`config.mk`:
```
export PLATFORM = ihp-sg13g2
export DESIGN_NAME = maxnet_engine
export DESIGN_NICKNAME = d
export VERILOG_FILES = /design/src/rtl/maxnet_engine.sv
export SDC_FILE = /design/constraint.sdc
export NUM_CORES = 1
export LEC_CHECK = 0
export ABC_AREA = 1
export BUFFER_PORTS_ARGS = -buffer_cell sg13g2_buf_4
export CAP_MARGIN = 10
export CORE_ASPECT_RATIO = 0.6
export CORE_UTILIZATION = 25
export CTS_BUF_LIST = sg13g2_buf_2
export DETAILED_ROUTE_END_ITERATION = 7
export GPL_TIMING_DRIVEN = 0
export PLACE_DENSITY = 0.4
export SLEW_MARGIN = 40
export SYNTH_ARGS = -nofsm -noshare
export SYNTH_HDL_FRONTEND = slang
export SYNTH_SLANG_ARGS = --single-unit
```
`constraint.sdc`:
```
create_clock -name clk -period 3.05 [get_ports clk]
set_input_delay 0.4575 -clock clk [delete_from_list [all_inputs] [get_ports clk]]
set_output_delay 0.4575 -clock clk [all_outputs]
set_load 0.01 [all_outputs]
```
`src/rtl/maxnet_engine.sv`:
```
// Sequential 4-neuron Maxnet winner-take-all engine. Walks an external 2-bit
// counter through load, sum and update phases until at most one neuron survives.
module maxnet_engine #(
  parameter int DATA_W    = 8,
  parameter int EPS_SHIFT = 2,
  parameter int MAX_ITER  = 8,
  parameter int ITER_W    = 4
) (
  input  logic              clk,
  input  logic              rst,
  input  logic              start,
  input  logic              in_valid,
  input  logic [DATA_W-1:0] in_data,
  output logic              in_ready,
  input  logic [1:0]        cnt_val,
  input  logic              cnt_co,
  output logic              cnt_init,
  output logic              cnt_en,
  output logic              busy,
  output logic              done,
  output logic [1:0]        winner,
  output logic [DATA_W-1:0] winner_val,
  output logic              no_winner,
  output logic              timeout,
  output logic [ITER_W-1:0] iter_count
);

  localparam int SUM_W = DATA_W + 2;

  typedef enum logic [2:0] {IDLE, LOAD, SUM, UPDATE, CHECK, DONE} state_t;

  state_t            state, state_nx;
  logic [DATA_W-1:0] a [4];
  logic [DATA_W-1:0] n [4];
  logic [SUM_W-1:0]  sum;
  logic [SUM_W-1:0]  inhib;
  logic [DATA_W-1:0] a_sel;
  logic [DATA_W-1:0] n_cur;
  logic [2:0]        nz;
  logic [1:0]        low_idx;
  logic              found;
  logic              iter_max;

  assign a_sel    = a[cnt_val];
  assign inhib    = (sum - SUM_W'(a_sel)) >> EPS_SHIFT;
  // inhib < a_sel whenever the subtraction is taken, so the truncation is exact
  assign n_cur    = (SUM_W'(a_sel) > inhib) ? a_sel - inhib[DATA_W-1:0] : '0;
  assign iter_max = (iter_count == ITER_W'(MAX_ITER));

  always_comb begin
    nz      = '0;
    low_idx = '0;
    found   = 1'b0;
    for (int unsigned i = 0; i < 4; i++) begin
      if (a[i] != '0) begin
        nz = nz + 3'd1;
        if (!found) begin
          low_idx = 2'(i);
          found   = 1'b1;
        end
      end
    end
  end

  always_comb begin
    state_nx = state;
    case (state)
      IDLE:    if (start) state_nx = LOAD;
      LOAD:    if (in_valid && cnt_co) state_nx = CHECK;
      SUM:     if (cnt_co) state_nx = UPDATE;
      UPDATE:  if (cnt_co) state_nx = CHECK;
      CHECK:   state_nx = (nz <= 3'd1 || iter_max) ? DONE : SUM;
      DONE:    state_nx = IDLE;
      default: state_nx = IDLE;
    endcase
  end

  // Reset also clears the counter so an aborted run leaves it at 0
  assign cnt_init = !rst || (state == IDLE);
  assign cnt_en   = rst && ((state == LOAD && in_valid) || state == SUM || state == UPDATE);
  assign in_ready = (state == LOAD);
  assign busy     = (state != IDLE);
  assign done     = (state == DONE);

  always_ff @(posedge clk) begin
    if (!rst) begin
      state      <= IDLE;
      sum        <= '0;
      iter_count <= '0;
      winner     <= '0;
      winner_val <= '0;
      no_winner  <= 1'b0;
      timeout    <= 1'b0;
      for (int unsigned i = 0; i < 4; i++) begin
        a[i] <= '0;
        n[i] <= '0;
      end
    end else begin
      state <= state_nx;
      case (state)
        IDLE: begin
          if (start) begin
            iter_count <= '0;
            no_winner  <= 1'b0;
            timeout    <= 1'b0;
          end
        end
        LOAD: begin
          if (in_valid) a[cnt_val] <= in_data;
        end
        SUM: begin
          sum <= sum + SUM_W'(a_sel);
        end
        UPDATE: begin
          n[cnt_val] <= n_cur;
          // Last neuron's result is not in the shadow buffer yet; take it directly
          if (cnt_co) begin
            for (int unsigned j = 0; j < 4; j++)
              a[j] <= (2'(j) == cnt_val) ? n_cur : n[j];
            iter_count <= iter_count + 1'b1;
          end
        end
        CHECK: begin
          sum <= '0;
          if (nz == 3'd0) begin
            no_winner  <= 1'b1;
            winner     <= '0;
            winner_val <= '0;
          end else if (nz == 3'd1) begin
            winner     <= low_idx;
            winner_val <= a[low_idx];
          end else if (iter_max) begin
            timeout    <= 1'b1;
            winner     <= low_idx;
            winner_val <= a[low_idx];
          end
        end
        default: ;
      endcase
    end
  end

endmodule

```
* Word level (Yosys, flattened, before mapping)
Memory sizes are Yosys's and may differ from the RTL's. Cells that the tools add are included.
Word-level totals: memory bits (read-only) 0, bits of input ports 15, memories kept 2, RAM bits 64, bits in latches 0, bits in registers 29, logic and storage cells 130
Cells by class: add/subtract/negate cells 7, eq/ne operators 18, $lt $le $gt $ge 2, multiply operators 0, multiplexer cells 63, shifts and indexed selects 0, bitwise operators 4, reductions and logical operators 27, divide/modulo/power cells 0
Memory list:
- a | words 4, bits a word 8, rd ports 6, clocked after memory_dff 0, write ports 4, line 33 | logic [DATA_W-1:0] a [4];
- n | words 4, bits a word 8, rd ports 4, clocked after memory_dff 0, write ports 4, line 34 | logic [DATA_W-1:0] n [4];
Operator list (number):
- $mux 8 | 14
- $reduce_bool 8->1 | 4
- $mux 1 | 25
- $mux 3 | 7
- $mux 2 | 10
- $pmux 10 s2 | 1
- $reduce_or 8->1 | 2
- $pmux 3 s5 | 1
- $ne 2x2->1 const B | 7
- $add 10x8->10 | 1
- $sub 10x8->10 | 1
- $gt 8x8->1 | 1
- $mux 4 | 2
- $pmux 4 s2 | 1
- $sub 8x8->8 | 1
- $add 3x1->3 const B | 2
- $eq 3x1->1 const B | 2
- $eq 3x2->1 const B | 2
- $eq 3x3->1 const B | 2
- $logic_not 3->1 | 2
- $reduce_and 3->1 | 2
- $reduce_bool 2->1 | 3
- $reduce_bool 3->1 | 2
- $reduce_and 5->1 | 1
- 15 further kinds | 25

* Depth between registers and ports, before layout
Gate-level depths: netlist of run 1. An unclocked memory read counts as a cell.
word-level depth 13, depth in mapped cells 30, gate-level depth less buffers 27

* Worst setup path after synthesis of run 1
Ideal clock, no wire load.
path type input-to-reg, start point input cnt_val[0], end point memory a[0][0], arrival 2.318 ns, slack 0.611 ns, cell stages on the path 25, required time 2.929 ns, cells stage by stage buf_8 -> nand2_1 -> buf_4 -> inv_4 -> a22oi_1 -> nand2_1 -> xnor2_1 -> inv_1 -> nand2_2 -> nand2_2 -> nand2_2 -> nand3_1 -> nand3_1 -> nand2_2 -> nand2_2 -> nand3_1 -> xnor2_1 -> nand2b_2 -> nand3_1 -> buf_4 -> nand3_1 -> buf_8 -> nand2_1 -> nand2_1 -> nand2_1
RTL lines:
- start, declared | line 15 | input logic [1:0] cnt_val,
- end, declared | line 33

==> results of run 1 <==
## critical path: stages
cell	delay, ps
buf_8	70
buf_1	160
nor2_2	200
buf_1	160
buf_1	200
nand2_1	140
and3_1	160
buf_1	130
xor2_1	140
nand3_1	160
nand2_2	60
nand2_2	100
nand2_1	70
nand2_1	70
nand2_2	60
nand2_2	50
nand2_2	50
nand2_2	60
nand3_1	50
buf_4	120
nand3_1	110
buf_8	130
nand2_2	30
nand2_1	100
nand2_1	50
## per-stage QoR
stage          setup WS, ps  TNS [ps]
2_1_floorplan           611         0
3_5_place_dp           -438    -11340
6_report                213         0
4_1_cts                51.8         0
5_1_grt                59.9         0
3_3_place_gp           -180      -615
## logic make-up after synthesis
family                 synth area share, %
other                               0.0694
XOR/XNOR                              1.67
AND/OR/NAND/NOR                       28.8
AO/OA/AOI/OAI                         17.2
buffers and inverters                 8.71
flip-flops                            43.6
## cells in the mapped netlist, types with 5 or more instances
cell type,instances
buf_1,23
buf_8,9
a22oi_1,41
o21ai_1,66
dfrbpq_1,93
inv_1,85
nor2_2,7
nand2_1,183
nand2_2,40
a21oi_1,71
xor2_1,8
nor3_1,12
nor2_1,37
nor4_1,8
a21o_1,5
nand2b_1,11
nand3_1,50
## flip-flops by register name, indices dropped and copies added (netlist names), 2 cells and up
| name | cells |
|---|---|
| state | 3 |
| a | 32 |
| sum | 10 |
| n | 32 |
| iter_count | 4 |
| winner | 2 |
| winner_val | 8 |
## layer usage
metal / vias to the layer above / global-route usage (%) / share of wire, %
Metal5: - / 0 / 0.049
Metal4: 4 / 0 / 1.6
Metal2: 2421 / 10.8 / 37
Metal3: 52 / 14.8 / 61
Metal1: 2871 / - / -
## area by class of cell
cell class	count	area [sq um]
fill	2845	28900
multi-input combinational	560	4990
sequential	93	4560
tie	93	675
timing repair buffer	59	664
inverter	89	504
buffer	34	408
clock buffer	17	154
clock inverter	3	16.3
## how the worst max path moves through the flow
stage | slack [ps] | end | cells after the start | start
2_1_floorplan | 610 | a[0][0] | 25 | cnt_val[0]
3_3_place_gp | -180 | n[2][7] | 19 | cnt_val[0]
3_5_place_dp | -440 | n[0][7] | 22 | cnt_val[0]
4_1_cts | 50 | n[0][7] | 22 | cnt_val[0]
5_1_grt | 60 | a[3][6] | 24 | cnt_val[0]
6_report | 210 | a[3][5] | 25 | cnt_val[0]
## repair_timing
item / 4_1_cts / 5_1_grt
pin swaps: 0 / 1
setup endpoints to repair: 4 / 15
hold buffers: 0 / 0
endpoints found under the hold margin: 0 / 0
gates resized for setup: 1 / 3
setup buffers: 0 / 1
## power by group through the flow
stage / clock, mW / combinational [mW] / sequential, mW
after floorplan: 0 / 0.492 / 1.76
after global placement: 0 / 0.755 / 1.77
after detailed placement: 0 / 0.756 / 1.77
after CTS: 0.423 / 0.759 / 1.73
after global routing: 0.465 / 0.842 / 1.73
final: 0.401 / 0.752 / 1.73
==> impl_metrics.toml, run 1 <==
[timing]
finalSetupViolations = 0
hold_ws_ps = 295
maxSlewViolCount = 0
finalCritPeriodShare_pct = 93.0
worstMarginPinSlew_ps = 529
relSlewSlack_pct = 78.9
fin_crit_ps = 2840
finalHoldViolCount = 0
rsz0062_at_grt = "false"
max_freq_ghz = 0.352
drv_fanout = 1
skew_ps = 14.8

[power]
clockPowerShare_pct = 13.9
internal-power_mw = 2.09
p_sw_mw = 0.789
sequentialPowerShare_pct = 60.0
finalPower_mw = 2.88
switching_share_pct = 27.4
worst_ir_drop_vdd_uv = 4320
power.density_nw_per_um2 = 241
p_leak_nw = 1830
power_frac_comb_pct = 26.1

[die]
die_x_um = 299
die_area_sq_um = 57900
tap_cells = 0
start_util_pct = 25.6
die_h_um = 193
row_count = 41
core_area_sq_um = 40800
io_pins = 36

[placement]
portBuffers = 32
globalplace.congestion = 0.462
place_area_sq_um = 11800
dp_hpwl_um = 23300
place_inst = 927

[cts]
h-tree-depth = 4
clock_latency_ps = 380
cts_buffers = 17
cts-root-buf = "buf_2"
clockBufferDepth = 2
clock-sinks = 93
cts_tree = "done"
cts.clk_slew.worst_paths_ps = 80

[layout]
final_cells = 948
postLayoutCellArea_sq_um = 12000
area_growth_pct = 14.4
diodes = 0
layout_common_cells = "183 x nand2_1, 93 x dfrbpq_1, 93 x tiehi"
fin_util_pct = 29.3
layout-drive-gt1-share_pct = 12.2
layout_commonest_cell = "nand2_1"
fin_nets = 962

[synthesis]
synth_area_sq_um = 10500
ys_seq_area_share_pct = 43.6
yosysWarnings = 1
ys_seq_elements = 93
synthCells = 777
netlist.area_leader.share_pct = 43.6
ys.flop_type = "dfrbpq_1"
syn_area_per_cell_sq_um = 13.5
synth_top_area_cell = "dfrbpq_1"
ys_types = 29
ys_top_cells_by_area = "dfrbpq_1 44%, nand2_1 13%, a21oi_1 6.2%, o21ai_1 5.7%, inv_1 4.4%"

[run_status]
violations = "max-fanout violations"
status = "finished with violations"

[global_route]
overflow = 0
grt.total_usage_pct = 6.57
first_global_vias = 5702
grt_pass1_wl_um = 41100
grt_antenna_before_repair = 1
grt_max_degree = 17

[worst_setup_path]
critPathRequiredTime_ps = 3310
setup.worst_path.end_class = "flip-flop"
cp.arrival_ps = 3100
crit_path_max_fanout = 8
start_kind = "input pin"
timing.rr.start = "a[2][1]"
rr_endpoint = "a[3][5]"
reg2reg_depth = 27
timing.reg2reg.setup_slack_ps = 490
critPathKind = "in2reg"

[worst_hold_path]
hold_path_end = "iter_count[0]"
hold_start = "rst"
min_path_cells = 3
hold_path_class = "in2reg"

[detailed_routing]
wire_per_inst_um = 29.9
drc_errors = 0
wl_metal2_um = 10500
wl_metal4_um = 447
vias_per_cell = 5.64
postRouteAntennaNets = 0
vias = 5348
detail_route.first_pass.iterations = 4
routed_wl_um = 28300
dr.first_iter.drc_count = 293
wl_metal3_um = 17400

[flow_run]
max_cap_viol_count = 0
Power figures use the tool's default switching activity.
==> inputs of run 2 (changes only) <==
--- a/config.mk
+++ b/config.mk
@@ -5,7 +5,6 @@
 export SDC_FILE = /design/constraint.sdc
 export NUM_CORES = 1
 export LEC_CHECK = 0
-export ABC_AREA = 1
 export BUFFER_PORTS_ARGS = -buffer_cell sg13g2_buf_4
 export CAP_MARGIN = 10
 export CORE_ASPECT_RATIO = 0.6
==> impl_metrics.toml, run 2 <==
[run_status]
status = "finished with violations"
violations = "max-fanout violations"

[synthesis]
ys.flop_type = "dfrbpq_1"
synthCells = 857
synth_commonest_cells = "111 x o21ai_1, 108 x nand2_1, 93 x dfrbpq_1"
ys_seq_elements = 93
ys_top_cells_by_area = "dfrbpq_1 38%, o21ai_1 8.4%, nand2_1 6.5%, a221oi_1 5.3%, nor2_1 4.7%"
syn_area_per_cell_sq_um = 14.0
ys_types = 37
synth_top_area_cell = "dfrbpq_1"
ys_seq_area_share_pct = 37.9
netlist.area_leader.share_pct = 37.9
yosysWarnings = 1
synth.most_common_cell = "o21ai_1"
synth_area_sq_um = 12000

[layout]
top_regs = "a x32, n x32, sum x10"
layout_commonest_cell = "o21ai_1"
area_growth_pct = 18.3
fin_util_pct = 30.2
diodes = 0
fin_nets = 1087
layout-drive-gt1-share_pct = 10.5
postLayoutCellArea_sq_um = 14200
layout_common_cells = "111 x o21ai_1, 107 x nand2_1, 105 x buf_1"

[worst_setup_path]
max_stage_delay_ps = 280
critPathRequiredTime_ps = 3300
cpLargestDelayFamily = "buffers and inverters"
critPathKind = "in2reg"
crit_path_max_fanout = 8
timing.rr.start = "a[1][1]"
cp-startpoint = "cnt_val[1]"
path_cells = "buf_4, buf_2, mux4_1, buf_8, buf_4, nor2_2, a22oi_1, o21ai_1, buf_4, nor4_2, or4_1, nand4_1, a221oi_1, a21oi_1, o21ai_1, a22oi_1, buf_2, buf_8, buf_16, buf_16, buf_1, o21ai_1"
cp.arrival_ps = 3220
setup.worst_path.end_class = "flip-flop"
critical_path_buf_inv_count = 10
cpMaxStageDelayCell = "nor4_2"
start_kind = "input pin"

[power]
power.density_nw_per_um2 = 200
p_leak_nw = 2100
switching_share_pct = 25.7
clockPowerShare_pct = 14.4
worst_ir_drop_vdd_uv = 5980
sequentialPowerShare_pct = 59.6
p_sw_mw = 0.731
internal-power_mw = 2.11
power_frac_comb_pct = 26.0

[placement]
globalplace.congestion = 0.476
dp_hpwl_um = 27700
portBuffers = 31
place_area_sq_um = 13400

[timing]
finalHoldViolCount = 0
max_freq_ghz = 0.336
finalCritPeriodShare_pct = 97.7
hold_ws_ps = 297
finalSetupViolations = 0
worstMarginPinSlew_ps = 581
skew_ps = 37.0
maxSlewViolCount = 0
relSlewSlack_pct = 76.8
fin_crit_ps = 2980
rsz0062_at_grt = "true"
drv_fanout = 1

[cts]
clock_latency_ps = 400
clockBufferDepth = 2
cts_buffers = 17
h-tree-depth = 4
clock-sinks = 93
cts.clk_slew.worst_paths_ps = 80
cts.hold.buffers_added = 0
cts_tree = "done"
cts-root-buf = "buf_2"

[detailed_routing]
postRouteAntennaNets = 0
detail_route.first_pass.iterations = 5
vias = 6667
vias_per_cell = 6.21
wl_metal4_um = 393
wl_metal2_um = 13800
wl_metal3_um = 20600
dr.first_iter.drc_count = 310
drc_errors = 0
wire_per_inst_um = 32.6
routed_wl_um = 35000

[flow_run]
max_cap_viol_count = 0

[die]
die_x_um = 318
core_area_sq_um = 47000
io_pins = 36
start_util_pct = 25.6
die_h_um = 205
row_count = 44
tap_cells = 0
die_area_sq_um = 65100

[global_route]
grt.total_usage_pct = 7.10
grt_max_degree = 17
grt_pass1_wl_um = 51100
grt_antenna_before_repair = 1
first_global_vias = 7031
overflow = 0

[worst_hold_path]
hold_path_class = "in2reg"
hold_start = "rst"
[run 2: cell types whose count changed after synthesis, moves of 29 or more]
| cell | before | now |
|---|---|---|
| a221oi_1 | 3 | 44 |
| inv_1 | 85 | 23 |
| nand2_1 | 183 | 108 |
| and2_1 | 3 | 54 |
| nor2_1 | 37 | 78 |
| nand2_2 | 40 | 0 |
| o21ai_1 | 66 | 111 |
| a22oi_1 | 41 | 12 |
[run 2: routing by layer]
layer / up-vias / share of wire [%] / GRT usage, %
Metal1: 3443 / - / -
Metal5: - / 0.59 / 0.0890
Metal3: 84 / 59 / 15.4
Metal2: 3128 / 39 / 12.4
Metal4: 12 / 1.1 / 0
[run 2: kinds of logic after synthesis]
family	after synthesis	synth area share (%)
flip-flops	93	37.9
multiplexers	17	4.08
AO/OA/AOI/OAI	232	20.0
buffers and inverters	93	6.55
XOR/XNOR	29	3.50
AND/OR/NAND/NOR	392	27.9
other	1	0.0604
[run 2: final timing paths]
check,slack [ps],end,cells past startpoint
worst max-delay path,70,n[2][5],22
worst min-delay path,300,n[2][6],3
worst max register to register,110,n[2][5],19
worst min register to register,300,n[3][1],2
[run 2: worst reg2reg max path, delay by kind of cell (launching register included)]
| kind | cells | stage delay, ps |
|---|---|---|
| AND/OR/NAND/NOR | 4 | 830 |
| multiplexers | 1 | 200 |
| flip-flops | 1 | 250 |
| AO/OA/AOI/OAI | 7 | 890 |
| buffers and inverters | 7 | 650 |
[run 2: power groups by stage]
stage	Clock (mW)	Sequential (mW)	Combinational, mW
finish	0.410	1.70	0.740
global route	0.478	1.69	0.810
CTS	0.432	1.69	0.644
detailed placement	0	1.74	0.623
global placement	0	1.74	0.601
floorplan	0	1.73	0.378
[run 2: area by class of cell]
class                   instances  area [sq um]
plain buffers                  69           780
clock buffers                  17           154
clock inverters                 3          16.3
fillers                      3225         32800
inverters                      24           136
multi-input cells             670          6700
flip-flops and latches         93          4580
tie cells                      93           675
repair buffers                104          1170
[run 2: metrics by stage]
stage	setup WS, ps	TNS (ps)	power (mW)	cells
after floorplan	353	0	2.11	949
after global placement	-544	-24450	2.34	980
after detailed placement	-1300	-59890	2.36	1016
after CTS	2.64	0	2.77	1053
after global routing	-190	-6520	2.98	1073
final	71.7	0	2.85	1073
[run 2: timing repair]
action,in CTS,in global routing
pin swaps,12,38
gates resized for setup,30,34
setup buffers,17,21
endpoints found under the setup margin,63,41
==> inputs of run 3 (changes only) <==
--- a/config.mk
+++ b/config.mk
@@ -13,6 +13,7 @@
 export DETAILED_ROUTE_END_ITERATION = 7
 export GPL_TIMING_DRIVEN = 0
 export PLACE_DENSITY = 0.4
+export REMOVE_ABC_BUFFERS = 1
 export SLEW_MARGIN = 40
 export SYNTH_ARGS = -nofsm -noshare
 export SYNTH_HDL_FRONTEND = slang
==> constraint.sdc (replaced) <==
create_clock -name clk -period 3.85 [get_ports clk]
set_input_delay 0.5775 -clock clk [delete_from_list [all_inputs] [get_ports clk]]
set_output_delay 0.5775 -clock clk [all_outputs]
set_load 0.01 [all_outputs]
==> impl_metrics.toml, run 3 (same netlist as run 2, synthesis figures left out) <==
[worst_setup_path]
critPathKind = "in2reg"
start_kind = "input pin"
cp.arrival_ps = 3900
critPathRequiredTime_ps = 4080
crit_path_max_fanout = 8
cpMaxStageDelayCell = "a221oi_1"
crit_top_cell = "buf_1"
setup.worst_path.end_class = "flip-flop"
critical_path_buf_inv_count = 6
max_stage_delay_ps = 560
cpLargestDelayFamily = "buffers and inverters"
path_cells = "buf_4, buf_1, buf_2, mux4_1, buf_1, inv_1, nand2_1, and4_1, or4_1, nand4_1, a221oi_1, buf_1, nand4_1, and4_1, xnor2_1, a221oi_1, a21oi_1"

[cts]
cts_buffers = 17
clock-sinks = 93
cts-root-buf = "buf_2"
cts_tree = "done"
clockBufferDepth = 2
cts.hold.buffers_added = 0
h-tree-depth = 4
clock_latency_ps = 380
cts.clk_slew.worst_paths_ps = 80

[die]
die_h_um = 205
tap_cells = 0
die_area_sq_um = 65100
die_x_um = 318
row_count = 44
io_pins = 36
start_util_pct = 25.6
core_area_sq_um = 47000

[layout]
postLayoutCellArea_sq_um = 13200
fin_util_pct = 28.0
fin_nets = 1009
fillers = 3289
top_regs = "a x32, n x32, sum x10"
layout_commonest_cell = "o21ai_1"
layout_common_cells = "111 x o21ai_1, 108 x nand2_1, 93 x dfrbpq_1, 93 x tiehi, 78 x nor2_1"
layout-drive-gt1-share_pct = 6.83
diodes = 0
area_growth_pct = 9.74

[power]
finalPower_mw = 2.15
power.density_nw_per_um2 = 163
internal-power_mw = 1.58
p_sw_mw = 0.569
switching_share_pct = 26.5
sequentialPowerShare_pct = 62.6
power_frac_comb_pct = 21.7
p_leak_nw = 2140
worst_ir_drop_vdd_uv = 1450
clockPowerShare_pct = 15.7

[global_route]
grt.total_usage_pct = 6.73
metal4_usage_pct = 0
top_usage_layer = "Metal3"
use_metal2_pct = 12.2
grt_antenna_before_repair = 1
grt_pass1_wl_um = 48600
grt_max_degree = 17
overflow = 0
grt_use_metal3_pct = 14.4
first_global_vias = 6685

[detailed_routing]
wl_metal3_um = 19400
wire_per_inst_um = 33.3
vias_per_cell = 6.40
postRouteAntennaNets = 0
wl_metal4_um = 601
drc_errors = 0
vias = 6372
dr.first_iter.drc_count = 300
detail_route.first_pass.iterations = 5
routed_wl_um = 33100
wl_metal2_um = 13000

[timing]
max_freq_ghz = 0.272
maxSlewViolCount = 0
finalSetupViolations = 0
rsz0062_at_grt = "false"
worstMarginPinSlew_ps = 678
relSlewSlack_pct = 73.0
finalCritPeriodShare_pct = 95.4
drv_fanout = 1
finalHoldViolCount = 0
fin_ws_ps = 177
skew_ps = 25.9
fin_crit_ps = 3670

[flow_run]
max_cap_viol_count = 0

[placement]
pre_cts_ws_ps = -867
place_area_sq_um = 12900
portBuffers = 35
dp_hpwl_um = 26100
globalplace.congestion = 0.470

[worst_hold_path]
hold_path_class = "reg2reg"

[run_status]
violations = "max-fanout violations"
status = "finished with violations"
## run 3: area by class of cell
cell class / count / area [sq um] / area share, %
Multi-Input combinational cell: 670 / 6690 / 50.7
Sequential cell: 93 / 4560 / 34.5
Timing Repair Buffer: 95 / 962 / 7.29
Tie cell: 93 / 675 / 5.12
Clock buffer: 17 / 154 / 1.17
Inverter: 24 / 132 / 1.00
Clock inverter: 3 / 16.3 / 0.124
## run 3: final timing paths
kind	startpoint	end	slack, ps	cells past startpoint
worst min-delay path	n[0][4]	n[0][4]	310	2
worst max register to register	a[2][2]	n[2][6]	520	14
worst min register to register	n[0][4]	n[0][4]	310	2
worst max-delay path	cnt_val[1]	n[2][6]	180	17
## run 3: routing by layer
layer / vias to the layer above / part of all wire, %
Metal5: - / 0.33
Metal4: 8 / 1.8
Metal3: 116 / 59
Metal2: 2962 / 39
Metal1: 3286 / -
## run 3: worst reg2reg max path, delay by kind of cell, from the launching register on
| kind | cells | stage delay (ps) |
|---|---|---|
| AO/OA/AOI/OAI | 3 | 1010 |
| multiplexers | 1 | 260 |
| AND/OR/NAND/NOR | 6 | 990 |
| flip-flops | 1 | 290 |
| buffers and inverters | 3 | 520 |
| XOR/XNOR | 1 | 120 |
## run 3: what timing repair did
item,4_1_cts,5_1_grt
endpoints found under the setup margin,52,44
setup buffers,5,5
pin swaps,2,4
gates resized for setup,6,3
## run 3: metrics by stage
step           setup TNS, ps  hold WS (ps)  std cells
5_1_grt                    0           315        995
3_5_place_dp          -37600           279        966
6_report                   0           305        995
2_1_floorplan              0           261        880
3_3_place_gp          -60000           277        915
4_1_cts                    0           307        991
## run 3: power groups by stage
stage / Combinational (mW) / Clock, mW / Sequential (mW)
floorplan: 0.254 / 0 / 1.37
global placement: 0.434 / 0 / 1.38
detailed placement: 0.455 / 0 / 1.38
CTS: 0.458 / 0.346 / 1.35
global route: 0.517 / 0.381 / 1.35
finish: 0.468 / 0.337 / 1.35
